File: src/rtl/llc_req_in_rr_mux.sv
// llc_req_in_rr_mux: N-channel request ingress for llc_core.
// Each channel has its own FIFO. A round-robin arbiter merges the FIFOs into
// one registered output stage, and that stage is tagged with the source channel.
// Optional feature macro: LLC_REQ_MUX_STATS_EN adds per-channel saturating
// grant counters and a stats_clr input.
module llc_req_in_rr_mux #(
    parameter  int NUM_CH = 4,
    parameter  int DEPTH  = 4,
    parameter  int REQ_W  = 64,
    localparam int CH_W   = $clog2(NUM_CH)
) (
    input  logic                    clk,
    input  logic                    rst,
    input  logic [NUM_CH-1:0]       in_valid,
    output logic [NUM_CH-1:0]       in_ready,
    input  logic [NUM_CH*REQ_W-1:0] in_data,
    output logic                    out_valid,
    input  logic                    out_ready,
    output logic [REQ_W-1:0]        out_data,
    output logic [CH_W-1:0]         out_ch,
    output logic [NUM_CH-1:0]       fifo_empty
`ifdef LLC_REQ_MUX_STATS_EN
    ,
    input  logic                    stats_clr,
    output logic [NUM_CH*16-1:0]    stats_grant_cnt
`endif
);

    localparam int AW = $clog2(DEPTH);   // FIFO address bits
    localparam int PW = AW + 1;          // pointer bits; the extra MSB tells full from empty

    // FIFO storage and pointers
    logic [REQ_W-1:0] r_mem    [NUM_CH][DEPTH];
    logic [PW-1:0]    r_wr_ptr [NUM_CH];
    logic [PW-1:0]    r_rd_ptr [NUM_CH];

    // Per-channel status and handshakes
    logic [NUM_CH-1:0] w_empty;
    logic [NUM_CH-1:0] w_full;
    logic [NUM_CH-1:0] w_push;
    logic [NUM_CH-1:0] w_pop;
    logic [REQ_W-1:0]  w_head [NUM_CH];

    // Arbiter and output stage
    logic [CH_W-1:0]   r_rr_ptr;
    logic [CH_W-1:0]   w_grant;
    logic              w_any;
    logic              w_load;
    logic              r_out_valid;
    logic [REQ_W-1:0]  r_out_data;
    logic [CH_W-1:0]   r_out_ch;

    for (genvar c = 0; c < NUM_CH; c++) begin : g_ch
        assign w_empty[c]  = (r_wr_ptr[c] == r_rd_ptr[c]);
        assign w_full[c]   = (r_wr_ptr[c][AW] != r_rd_ptr[c][AW]) &&
                             (r_wr_ptr[c][AW-1:0] == r_rd_ptr[c][AW-1:0]);
        // A full FIFO refuses input even when it is popped in the same cycle,
        // so in_ready never depends on the arbiter (no combinational path to out_ready).
        assign in_ready[c] = !rst && !w_full[c];
        assign w_push[c]   = in_valid[c] && in_ready[c];
        assign w_pop[c]    = w_load && (w_grant == CH_W'(c));
        assign w_head[c]   = r_mem[c][r_rd_ptr[c][AW-1:0]];

        // Advance the FIFO pointers on push and pop. The pointers wrap naturally.
        // NOTE: Sequential state uses non-blocking (<=) so every flop samples pre-edge values.
        always_ff @(posedge clk) begin
            if (rst) begin
                r_wr_ptr[c] <= '0;
                r_rd_ptr[c] <= '0;
            end else begin
                if (w_push[c]) r_wr_ptr[c] <= r_wr_ptr[c] + PW'(1);
                if (w_pop[c])  r_rd_ptr[c] <= r_rd_ptr[c] + PW'(1);
            end
        end

        // Write the payload into the FIFO slot.
        // NOTE: Storage is deliberately not reset; the cleared pointers make stale slots unreachable.
        always_ff @(posedge clk) begin
            if (w_push[c]) r_mem[c][r_wr_ptr[c][AW-1:0]] <= in_data[c*REQ_W +: REQ_W];
        end
    end

    assign fifo_empty = w_empty;

    // Search from the RR pointer upward with wrap-around. The first non-empty FIFO wins.
    // NOTE: Every always_comb output gets a default first, so no latch can be inferred.
    always_comb begin
        int              idx;
        logic [CH_W-1:0] v_idx;
        w_grant = '0;
        w_any   = 1'b0;
        idx     = 0;
        v_idx   = '0;
        for (int i = 0; i < NUM_CH; i++) begin
            idx = int'(r_rr_ptr) + i;
            if (idx >= NUM_CH) idx = idx - NUM_CH;
            v_idx = CH_W'(idx);
            if (!w_any && !w_empty[v_idx]) begin
                w_any   = 1'b1;
                w_grant = v_idx;
            end
        end
    end

    // The output stage reloads when it is empty or being drained. While stalled it is frozen.
    assign w_load = (!r_out_valid || out_ready) && w_any;

    // Move the RR pointer past the granted channel. It holds when nothing is granted.
    always_ff @(posedge clk) begin
        if (rst) begin
            r_rr_ptr <= '0;
        end else if (w_load) begin
            r_rr_ptr <= (w_grant == CH_W'(NUM_CH - 1)) ? '0 : w_grant + CH_W'(1);
        end
    end

    // Registered merged output, tagged with its source channel.
    always_ff @(posedge clk) begin
        if (rst) begin
            r_out_valid <= 1'b0;
            r_out_data  <= '0;
            r_out_ch    <= '0;
        end else if (w_load) begin
            r_out_valid <= 1'b1;
            r_out_data  <= w_head[w_grant];
            r_out_ch    <= w_grant;
        end else if (out_ready) begin
            r_out_valid <= 1'b0;
        end
    end

    assign out_valid = r_out_valid;
    assign out_data  = r_out_data;
    assign out_ch    = r_out_ch;

`ifdef LLC_REQ_MUX_STATS_EN
    logic [15:0] r_grant_cnt [NUM_CH];

    for (genvar c = 0; c < NUM_CH; c++) begin : g_stats
        // Count loads from channel c. The counter saturates, and a clear beats a same-cycle increment.
        always_ff @(posedge clk) begin
            if (rst || stats_clr) begin
                r_grant_cnt[c] <= '0;
            end else if (w_pop[c] && (r_grant_cnt[c] != 16'hFFFF)) begin
                r_grant_cnt[c] <= r_grant_cnt[c] + 16'd1;
            end
        end
        assign stats_grant_cnt[c*16 +: 16] = r_grant_cnt[c];
    end
`endif

endmodule

File: config.mk
export PLATFORM = ihp-sg13g2
export DESIGN_NAME = llc_req_in_rr_mux
export DESIGN_NICKNAME = d
export VERILOG_FILES = /design/src/rtl/llc_req_in_rr_mux.sv
export SDC_FILE = /design/constraint.sdc
export NUM_CORES = 1
export LEC_CHECK = 0
export ABC_AREA = 1
export BUFFER_PORTS_ARGS = -buffer_cell sg13g2_buf_2
export CAP_MARGIN = 10
export CORE_ASPECT_RATIO = 1.5
export CORE_UTILIZATION = 60
export CTS_CLUSTER_SIZE = 7
export DETAILED_ROUTE_END_ITERATION = 10
export PLACE_DENSITY = 0.85
export SETUP_SLACK_MARGIN = 0.5
export SLEW_MARGIN = 40
export SYNTH_ARGS = -nofsm -noshare
export SYNTH_HDL_FRONTEND = slang
export SYNTH_SLANG_ARGS = --single-unit
File: constraint.sdc
create_clock -name clk -period 1.89 [get_ports clk]
set_input_delay 0.0945 -clock clk [delete_from_list [all_inputs] [get_ports clk]]
set_output_delay 0.0945 -clock clk [all_outputs]
set_load 0.1 [all_outputs]
# After elaboration in Yosys (flattened, before gate mapping)
# Memories as Yosys holds them, arrays and structs flattened.
# Index checks and enable logic that the tools add are counted.
[word_totals] register_bits=69 mem_bits_rw=1048 input_bits=263 output_inout_bits=75 word_cells=198 memories=3
[memory_table] memory="r_mem" words=4 width=256 rd=4 rd_ports_with_merged_regs=0 wr=4 line="33" text="logic [REQ_W-1:0] r_mem [NUM_CH][DEPTH];"
[memory_table] memory="r_rd_ptr" words=4 width=3 rd=4 rd_ports_with_merged_regs=0 wr=4 line="35" text="logic [PW-1:0] r_rd_ptr [NUM_CH];"
[memory_table] memory="r_wr_ptr" words=4 width=3 rd=4 rd_ports_with_merged_regs=0 wr=4 line="34" text="logic [PW-1:0] r_wr_ptr [NUM_CH];"
[op_classes] addsub=16 n_lt_le_gt_ge=21 eq_ne=15 mux=84 n_bitwise=17 n_reduce_logical=38
[ops] op="$mux W256" count=4
[ops] op="$mux W64" count=14
[ops] op="$bmux W64 S2" count=5
[ops] op="$demux W64 S2" count=4
[ops] op="$ge A3 B3 Y1 const B" count=12
[ops] op="$mux W1" count=36
[ops] op="$not A2 Y3" count=9
[ops] op="$add A3 B1 Y3 const B" count=8
[ops] op="$logic_and A1 B1 Y1" count=24
[ops] op="$mux W3" count=8
[ops] op="$mux W2" count=9
[ops] op="$eq A3 B3 Y1" count=4
[ops] op="$lt A2 B3 Y1 const B" count=4
[ops] op="$lt A3 B1 Y1 const B" count=4
[ops] op="$logic_not A1 Y1" count=11
[ops] op="$bmux W1 S2" count=4
[ops] op="$eq A2 B2 Y1" count=4
[ops] op="$or A1 B1 Y1" count=8
[ops] op="$sub A2 B1 Y2 const B" count=4
[ops] op="$add A2 B2 Y3 const B" count=2
[ops] op="$eq A2 B2 Y1 const B" count=2
[ops] op="$ne A1 B1 Y1" count=4
[ops] op="$add A2 B1 Y3 const B" count=1
[ops] op="$ge A2 B3 Y1 const B" count=1
[ops] op="other kinds (5)" count=5

# Depth between registers and ports, before layout
# Gate-level depths: netlist of run 1.
[depth] word_depth=20 depth_mapped=20

# Least setup slack after synthesis of run 1
# OpenSTA, ideal clock, no wires.
[synth_timing] path_type="register -> register" startpoint="mem r_wr_ptr[3][1] (netlist bit)" endpoint="mem r_mem[3][118] (netlist bit)" setup_ps=130 arrival_ps=1882 t_required_ps=1760 path_slack_ps=-122 path_stages_with_launch=13 n_path_buf=5 path_cell_list="dfrbpq_1 buf_8 xnor2_1 nand2_2 nor2b_1 nor2_1 and2_1 buf_1 nand3_1 buf_1 buf_2 buf_1 o21ai_1"
[synth_lines] item="start: declaration" line="34"
[synth_lines] item="end: declaration" line="33"

==> impl_metrics.yaml, run 1 <==
run_status:
  status: "finished with violations"
  violations: "max-fanout violations, negative setup slack"
finish:
  fillers: 4607
  area_delta_synth_final_pct: 36.2
  final_cell_mix: "o21ai_1, tiehi, dfrbpq_1"
  postLayoutCellArea_sq_mm: 0.128
  layout_commonest_cell: "o21ai_1"
  nNetsFinal: 8469
  drive_gt1_share_pct: 15.4
  diodes: 0
  final_util_pct: 82.1
power:
  ir_drop_uv: 42000
  internal-power_mw: 72.3
  p_sw_mw: 32.9
  powerDensity_mw_per_mm2: 820
  seqPwrFrac_pct: 44.2
  power_mw: 105
  clkPwrFrac_pct: 23.2
  p_leak_nw: 3100
  netSwitchingFraction_pct: 31.3
  p_comb_share_pct: 32.6
floorplanning:
  initial_utilization_pct: 60.3
  die_h_um: 520
  coreArea_sq_mm: 0.156
  num_io_pins: 338
  n_tap_cell: 0
  row_count: 128
  chipWidth_um: 359
  dieArea_sq_mm: 0.187
worst_setup_path:
  worstPathRequired_ps: 2170
  critPathLaunchType: "flip-flop"
  rrSetupSlack_ps: -270
  worstPathArrival_ps: 2440
  crit_type: "flip-flop to flip-flop"
  reg2reg_to: "out_data[11]"
  cp-end-kind: "flip-flop"
  worstReg2RegStart: "r_wr_ptr[2][1]"
  critPathMaxFanout: 6
  r2r_cells: 19
sta:
  rsz0062_at_grt: "true"
  finalHoldViolations: 0
  setup_tns_ps: -12570
  period_share_pct: 114
  tightest_slew_ps: 413
  max_slew_margin_pct: 83.5
  drv_fanout: 1
  fmax_mhz: 462
  finalCriticalPeriod_ps: 2160
  drv_slew: 0
  setup_slack_ps: -273
  setup_viol: 80
  skew_ps: 29.8
  hold_ws_ps: 166
logic_synthesis:
  yosysUniqueCellTypes: 29
  ys_seq_elements: 1117
  yosys.area_share.simple_pct: 16.5
  yosys.area_share.xor_xnor_pct: 0.293
  syn_area_sq_mm: 0.0942
  synth_area_leader_cell: "dfrbpq_1"
  avgSynthCellArea_sq_um: 16.4
  synth_cells: 5734
  synth_warnings: 1
  synth_top_area_share_pct: 58.1
  synth_compound_area_share_pct: 18.5
  muxShareOfSynthArea_pct: 0.0193
  ys.flop_type: "dfrbpq_1"
  synth.area.top_cells: "dfrbpq_1, o21ai_1, nand2_1"
  ys_seq_area_share_pct: 58.1
  synth_comb_area_leader: "compound AO/OA/AOI/OAI gates"
grt:
  grt-ovfl-total: 0
  grt_pass1_wl_um: 414000
  grt_pass1_vias: 50800
  grt_max_degree: 17
  grt_antenna_before_repair: 1
  grt_usage_pct: 19.4
hold_path:
  worstHoldPathCells: 5
  min_from: "in_valid[1]"
  worstHoldEndpoint: "r_wr_ptr[1][0]"
  hold_class: "primary input to flip-flop"
route:
  ant_nets: 0
  first_pass_iters: 6
  wirelength_um: 316000
  drtIter0Drc: 7919
  drc: 0
  wire_per_inst_um: 38.6
  vias_per_cell: 7.05
  vias: 57800
clock_network:
  tritoncts: "done"
  cts_root_buf: "buf_16"
  cts_sinks: 1117
  cts-buffers-inserted: 209
  clock_path_buffers: 4
  cts.htree.levels: 5
  clock_latency_ps: 430
  path_clk_slew_ps: 30
job:
  max-cap-violations: 0
place:
  placed_area_sq_mm: 0.109
  hpwl_um: 183000
  gp_congestion: 0.561
  port_buffers: 337
==> how the worst max path moves through the flow <==
stage          cells after the start             end  slack (ps)            from
3_5_place_dp                      17    out_data[12]         -40  r_rd_ptr[3][1]
4_1_cts                           16    out_data[18]         -80  r_wr_ptr[3][1]
6_report                          19    out_data[11]        -270  r_wr_ptr[2][1]
5_1_grt                           19  r_rd_ptr[2][1]        -360  r_wr_ptr[2][1]
3_3_place_gp                      18    out_data[22]          -6  r_rd_ptr[3][0]
2_1_floorplan                     19     out_data[9]         -70  r_wr_ptr[2][0]
==> per-stage QoR <==
stage,std cells,setup slack [ps]
global placement,7624,-6.03
CTS,8160,-80.1
finish,8205,-273
global route,8205,-364
detailed placement,7626,-35.8
floorplan,6850,-66.4
==> state kept, by name, indices dropped and copies added, names as in the netlist <==
register   count
r_rd_ptr      12
out_ch         2
out_data      64
r_rr_ptr       2
r_mem       1024
r_wr_ptr      12
out_valid      1
==> cell families (layout without fill, tap and decap cells) <==
family,count (synthesis),count (layout)
AND/OR/NAND/NOR,1935,1935
AO/OA/AOI/OAI,1863,1863
flip-flops,1117,1117
buffers and inverters,798,2153
XOR/XNOR,19,19
other,1,1117
multiplexers,1,1
==> routing by layer <==
metal	wire [um]	track usage, %	share of wire (%)
Metal2	137000	48.2	43
Metal4	61800	5.46	20
Metal3	116000	26.2	37
Metal5	1870	0.272	0.59
==> Yosys cell counts, types with 2 or more instances <==
library cell     n
a21oi_1         57
a221oi_1        15
a22oi_1        242
and2_1           7
buf_1          363
buf_16           2
buf_2           56
buf_4           13
buf_8           42
dfrbpq_1      1117
inv_1          318
inv_2            3
nand2_1       1119
nand2_2         18
nand2b_1       247
nand3_1        221
nor2_1         112
nor2_2          55
nor2b_1         95
nor2b_2         31
nor3_1          29
o21ai_1       1548
xnor2_1         11
xor2_1           8
==> area by class of cell <==
class	count	area, sq um	area share (%)
Clock buffer	210	9500	7.41
Sequential cell	1117	54700	42.7
Timing Repair Buffer	1621	20300	15.8
Inverter	322	1770	1.38
Multi-Input combinational cell	3818	33800	26.4
Tie cell	1117	8110	6.32
==> power by group through the flow <==
stage / sequential [mW] / combinational (mW) / clock (mW)
6_report: 46.5 / 34.3 / 24.4
5_1_grt: 46.8 / 35.7 / 25.0
4_1_cts: 45.8 / 28.7 / 23.6
3_5_place_dp: 45.9 / 25.2 / 0
3_3_place_gp: 45.6 / 24.4 / 0
2_1_floorplan: 46.2 / 16.3 / 0
==> critical path: stages, from the launching register on <==
cell and delay, ps:
dfrbpq_1 200, xnor2_1 130, nand2_2 90, nor2_2 150
nand2_2 100, nand2_1 90, nand2_1 80, nand2b_1 100
nand3_1 150, nand2_2 50, nand2_2 100, buf_8 110
nor2_2 80, buf_8 120, buf_16 90, buf_16 70
nand2_2 50, nand3_1 70, nor2_2 60, nor2_2 130
==> repair_timing <==
item / 4_1_cts / 5_1_grt
setup buffers: 65 / 45
pin swaps: 73 / 91
hold buffers: 259 / 0
gates resized for setup: 363 / 263
endpoints found under the setup margin: 1076 / 1092
endpoints found under the hold margin: 1027 / 0
Power figures use the tool's default switching activity.
==> inputs of run 2 (changes only) <==
- ABC_AREA: 1 -> 0
- CORE_UTILIZATION: 60 -> 61
- CTS_BUF_LIST: default -> sg13g2_buf_8
- PLACE_DENSITY: 0.85 -> 0.87
==> run 2 against run 1 <==
The flow still finishes with violations (max-fanout violations, negative setup slack). Highest routed layer unchanged. Global-route usage fell by 5.7 points. Non-clock buffer count shrank 427. Largest cell class unchanged. Power shrank 20%. Flip-flop and latch count unchanged. Largest power group unchanged. Die area down 2.8%. Combinational power is 23% lower. Count of clock-buffer cells in the layout did not move. Register-to-register slack better by 260 ps.
==> impl_metrics.yaml, run 2 <==
logic_synthesis:
  synth.area.top_cells: "dfrbpq_1, mux2_1, mux4_1"
  synth_commonest_cells: "dfrbpq_1, mux2_1, mux4_1"
  synth_most_common_cell: "dfrbpq_1"
  avgSynthCellArea_sq_um: 29.6
  synth_cells: 3143
  yosysUniqueCellTypes: 35
  synth_area_leader_cell: "dfrbpq_1"
  ys_seq_elements: 1117
  ys_seq_area_share_pct: 58.9
  ys.flop_type: "dfrbpq_1"
  syn_area_sq_mm: 0.0929
  synth_top_area_share_pct: 58.9
  synth_warnings: 1
place:
  hpwl_um: 141000
  port_buffers: 337
  gp_congestion: 0.530
  dp_slack_ps: -108
  place_inst: 4760
power:
  ir_drop_uv: 18700
  p_leak_nw: 3200
  powerDensity_mw_per_mm2: 707
sta:
  period_share_pct: 101
  setup_slack_ps: -12.4
  setup_viol: 1
  max_slew_margin_pct: 81.6
  finalCriticalPeriod_ps: 1900
  setup_tns_ps: -12.4
  fmax_mhz: 526
  tightest_slew_ps: 460
  drv_fanout: 1
  rsz0062_at_grt: "true"
  skew_ps: 19.2
  finalHoldViolations: 0
  drv_slew: 0
finish:
  drive_gt1_share_pct: 18.5
  multi_input_area_sq_mm: 0.0338
  nNetsFinal: 5662
  final_cell_mix: "tiehi, dfrbpq_1, mux2_1"
  layout_commonest_cell: "tiehi"
  largest_reg_flops: 1024
  final_cells: 5399
  fillers: 4731
  seq_area_sq_mm: 0.0547
  area_delta_synth_final_pct: 28.2
route:
  wirelength_um: 208000
  vias: 33800
  vias_per_cell: 6.26
  first_pass_iters: 5
  wire_per_inst_um: 38.5
  ant_nets: 0
  drc: 0
  drtIter0Drc: 2283
floorplanning:
  row_count: 126
  die_h_um: 513
  coreArea_sq_mm: 0.152
  dieArea_sq_mm: 0.181
  num_io_pins: 338
  n_tap_cell: 0
  chipWidth_um: 354
  initial_utilization_pct: 61.3
grt:
  grt_pass1_wl_um: 285000
  grt_antenna_before_repair: 1
  grt_pass1_vias: 35000
  grt_max_degree: 17
  grt-ovfl-total: 0
  grt_usage_pct: 13.7
clock_network:
  cts_root_buf: "buf_8"
  cts-buffers-inserted: 209
  cts.htree.levels: 5
  clock_latency_ps: 480
  tritoncts: "done"
  cts_sinks: 1117
  clock_path_buffers: 4
  path_clk_slew_ps: 30
worst_setup_path:
  worstReg2RegStart: "r_rd_ptr[3][0]"
  rrSetupSlack_ps: -10
  cp-end-kind: "flip-flop"
  worstPathRequired_ps: 2170
  r2r_cells: 11
  crit_type: "flip-flop to flip-flop"
  worstPathArrival_ps: 2190
  critPathLaunchType: "flip-flop"
  critPathMaxFanout: 7
  reg2reg_to: "out_data[30]"
hold_path:
  min_from: "in_data[145]"
  hold_class: "primary input to flip-flop"
  worstHoldEndpoint: "r_mem[2][209]"
  worstHoldPathCells: 3
run_status:
  status: "finished with violations"
  violations: "max-fanout violations, negative setup slack"
job:
  max-cap-violations: 0
-- run 2: changes by cell type in the layout (fill, tap and decap cells not counted), sizes merged, moves of 241 or more --
cell,change
nand2,-1067
inv,-253
mux4,+256
a22oi,-241
buf,-430
mux2,+1087
o21ai,-1540
-- run 2: through the flow --
step                      util [%]  power (mW)  hold WS [ps]  area, sq um
after global placement        68.7        63.8           290       104000
after CTS                     76.3        80.7           108       116000
after floorplan                  -        59.6           224       103000
after detailed placement      68.7        64.4           299       104000
after global routing          78.6        86.6          82.7       119000
final                         78.6        84.2           195       119000
-- run 2: final cells by class --
cell class | count | area share (%)
flip-flops and latches | 1117 | 46.0
multi-input cells | 1691 | 28.4
diodes | 1 | 0.00457
inverters | 69 | 0.388
clock buffers | 210 | 4.16
repair buffers | 1194 | 14.3
tie cells | 1117 | 6.81
-- run 2: worst max-delay path by stage --
stage                    from             to  slack (ps)
6_report       r_rd_ptr[3][0]   out_data[30]         -10
3_5_place_dp   r_rd_ptr[2][0]   out_data[53]        -110
5_1_grt        r_wr_ptr[3][1]   out_data[30]         -90
4_1_cts        r_wr_ptr[3][0]    out_data[5]         200
3_3_place_gp   r_rd_ptr[2][0]   out_data[53]         -50
2_1_floorplan  r_wr_ptr[0][1]  r_mem[0][205]         130
-- run 2: what timing repair did --
item / 4_1_cts / 5_1_grt
hold buffers: 262 / 0
setup buffers: 70 / 96
hold endpoints to repair: 1030 / 0
endpoints found under the setup margin: 1088 / 1107
pin swaps: 89 / 86
resized for setup: 232 / 268
-- run 2: kinds of logic after synthesis --
kind of cell	after synthesis	share of synthesized area, %
compound gates	148	2.24
xor+xnor	29	0.453
buf+inv	334	4.87
flops	1117	58.9
mux	1344	31.7
other cells	1	0.00781
simple gates	170	1.78
-- run 2: worst max-delay path, stage by stage (launching register included) --
cell	delay, ps
dfrbpq_1	190
xor2_1	130
nor3_2	190
buf_2	130
nand4_1	180
nand4_1	120
buf_2	120
buf_8	80
buf_16	80
mux2_2	160
nand2_2	90
a221oi_1	260
-- run 2: power by group --
group          total [mW]  switching (mW)  internal [mW]
registers            43.1            2.66           40.4
logic                26.5            11.7           14.8
clock network        14.6            6.36           8.19
total                84.2            20.7           63.4
-- run 2: layer usage --
| layer | vias up | part of all wire, % | routed length, um | track usage (%) |
|---|---|---|---|---|
| Metal4 | 8 | 4.8 | 9910 | 0.677 |
| Metal1 | 16400 | - | - | - |
| Metal3 | 1100 | 42 | 86400 | 21.2 |
| Metal2 | 16300 | 54 | 112000 | 34.3 |
| Metal5 | - | 0.031 | 65 | 0 |
==> inputs of run 3 (changes only) <==
- CORE_UTILIZATION: 61 -> 28
- PLACE_DENSITY: 0.87 -> 0.47
==> run 3 against run 2 <==
The flow finishes with violations (max-fanout violations). Power down 0.16%. Register-to-register slack better by 110 ps. Combinational power about the same. Via count fell by 9.9%. First-iteration DRC count is 54% lower. Cell area increased by 0.90%. Wire length increased by 1.2%. Clock skew shrank 1.2 ps. Global-route usage decreased by 6.5 points.
==> impl_metrics.yaml, run 3 (synthesized netlist as in run 2, its figures left out) <==
worst_setup_path:
  crit_buf_inv: 5
  critPathMaxFanout: 6
  cp-end-kind: "flip-flop"
  critPathLaunchType: "flip-flop"
  crit_type: "flip-flop to flip-flop"
  cpLargestDelayFamily: "buffers and inverters"
  slowest_delay_ps: 270
  r2r_cells: 12
  worst_path_max_delay_cell: "or3_2"
  worstPathArrival_ps: 2180
  worstPathCellList: "xor2_1 -> or3_2 -> buf_8 -> inv_16 -> buf_1 -> a221oi_1 -> o21ai_1 -> buf_8 -> buf_4 -> nand4_1 -> xor2_1 -> nor2_1"
  path_depth: 12
  worstPathRequired_ps: 2270
grt:
  grt_usage_pct: 7.18
  grt_pass1_vias: 34700
  grt_antenna_before_repair: 3
  grt-ovfl-total: 0
  grt_pass1_wl_um: 297000
  grt_max_degree: 17
hold_path:
  worstHoldPathCells: 4
  hold_class: "primary input to flip-flop"
clock_network:
  path_clk_slew_ps: 30
  cts-buffers-inserted: 210
  cts.htree.levels: 5
  clock_path_buffers: 4
  cts_root_buf: "buf_8"
  clock_latency_ps: 510
  cts_sinks: 1117
  tritoncts: "done"
finish:
  layout_commonest_cell: "tiehi"
  multi_input_area_sq_mm: 0.0338
  largest_reg_flops: 1024
  seq_area_sq_mm: 0.0547
  nNetsFinal: 5659
  drive_gt1_share_pct: 19.2
  final_cells: 5400
  final_cell_mix: "tiehi, dfrbpq_1, mux2_1"
  diodes: 0
  final_util_pct: 36.4
  fillers: 20000
  area_delta_synth_final_pct: 29.4
route:
  vias_per_cell: 5.64
  wirelength_um: 211000
  wire_per_inst_um: 39.0
  drc: 0
  drtIter0Drc: 1058
  ant_nets: 0
  vias: 30500
  first_pass_iters: 4
sta:
  period_share_pct: 95.1
  setup_slack_ps: 92.8
  drv_slew: 0
  drv_fanout: 1
  skew_ps: 18.0
  max_slew_margin_pct: 77.4
  tightest_slew_ps: 567
  setup_viol: 0
  rsz0062_at_grt: "true"
  finalHoldViolations: 0
  fmax_mhz: 556
  finalCriticalPeriod_ps: 1800
floorplanning:
  dieArea_sq_mm: 0.374
  coreArea_sq_mm: 0.330
  die_h_um: 740
  row_count: 186
  initial_utilization_pct: 28.1
  chipWidth_um: 505
  n_tap_cell: 0
  num_io_pins: 338
run_status:
  violations: "max-fanout violations"
  status: "finished with violations"
place:
  place_inst: 4787
  gp_congestion: 0.487
  dp_slack_ps: -73.9
  port_buffers: 337
  hpwl_um: 163000
power:
  powerDensity_mw_per_mm2: 699
  ir_drop_uv: 11000
  p_leak_nw: 14100
job:
  max-cap-violations: 0
[run 3: cell count changes in the layout (fill, tap and decap cells not counted), sizes merged]
cell / before / now
antennanp: 1 / 0
inv: 69 / 74
dlygate4sd3: 262 / 263
buf: 1142 / 1138
[run 3: worst min-delay path, cell delays in order]
cell and delay (ps):
buf_2 130, buf_1 130, buf_1 160, a221oi_1 80
[run 3: routing by layer]
metal	global-route usage, %	wire [um]	part of all wire [%]
Metal3	12.7	102000	49
Metal2	16.3	107000	51
Metal4	0.0255	1330	0.63
Metal5	0	36	0.017
[run 3: cell type report]
class / instances / share of cell area (%)
sequential: 1117 / 45.6
multi-input combinational: 1691 / 28.1
timing repair buffer: 1190 / 15.0
tie: 1117 / 6.75
clock buffer: 211 / 4.14
inverter: 69 / 0.385
clock inverter: 5 / 0.0302
[run 3: where the power goes]
part | switching (mW) | internal (mW) | total (mW)
Clock | 6.61 | 8.24 | 14.9
Combinational | 11.7 | 14.8 | 26.5
Sequential | 2.23 | 40.4 | 42.7
[run 3: final timing paths]
kind,start,to,slack (ps)
min reg2reg,r_wr_ptr[2][2],r_wr_ptr[2][2],290
max,r_wr_ptr[0][1],r_rd_ptr[2][2],90
min,rst,out_data[0],160
max reg2reg,r_wr_ptr[0][1],r_rd_ptr[2][2],90
[run 3: through the flow]
stage	TNS (ps)	hold slack, ps	instance area (sq um)	total power [mW]
final	0	162	120000	84.0
after global routing	-2110	3.41	120000	88.2
after CTS	0	11.9	117000	84.3
after detailed placement	-771	297	105000	67.1
after global placement	-787	294	105000	67.0
after floorplan	0	224	103000	59.6
[run 3: what timing repair did]
item	in CTS	in global routing
setup buffers	66	68
endpoints found under the hold margin	1034	4
pin swaps	85	64
hold buffers	262	1
resized for setup	213	239
endpoints found under the setup margin	1087	1114
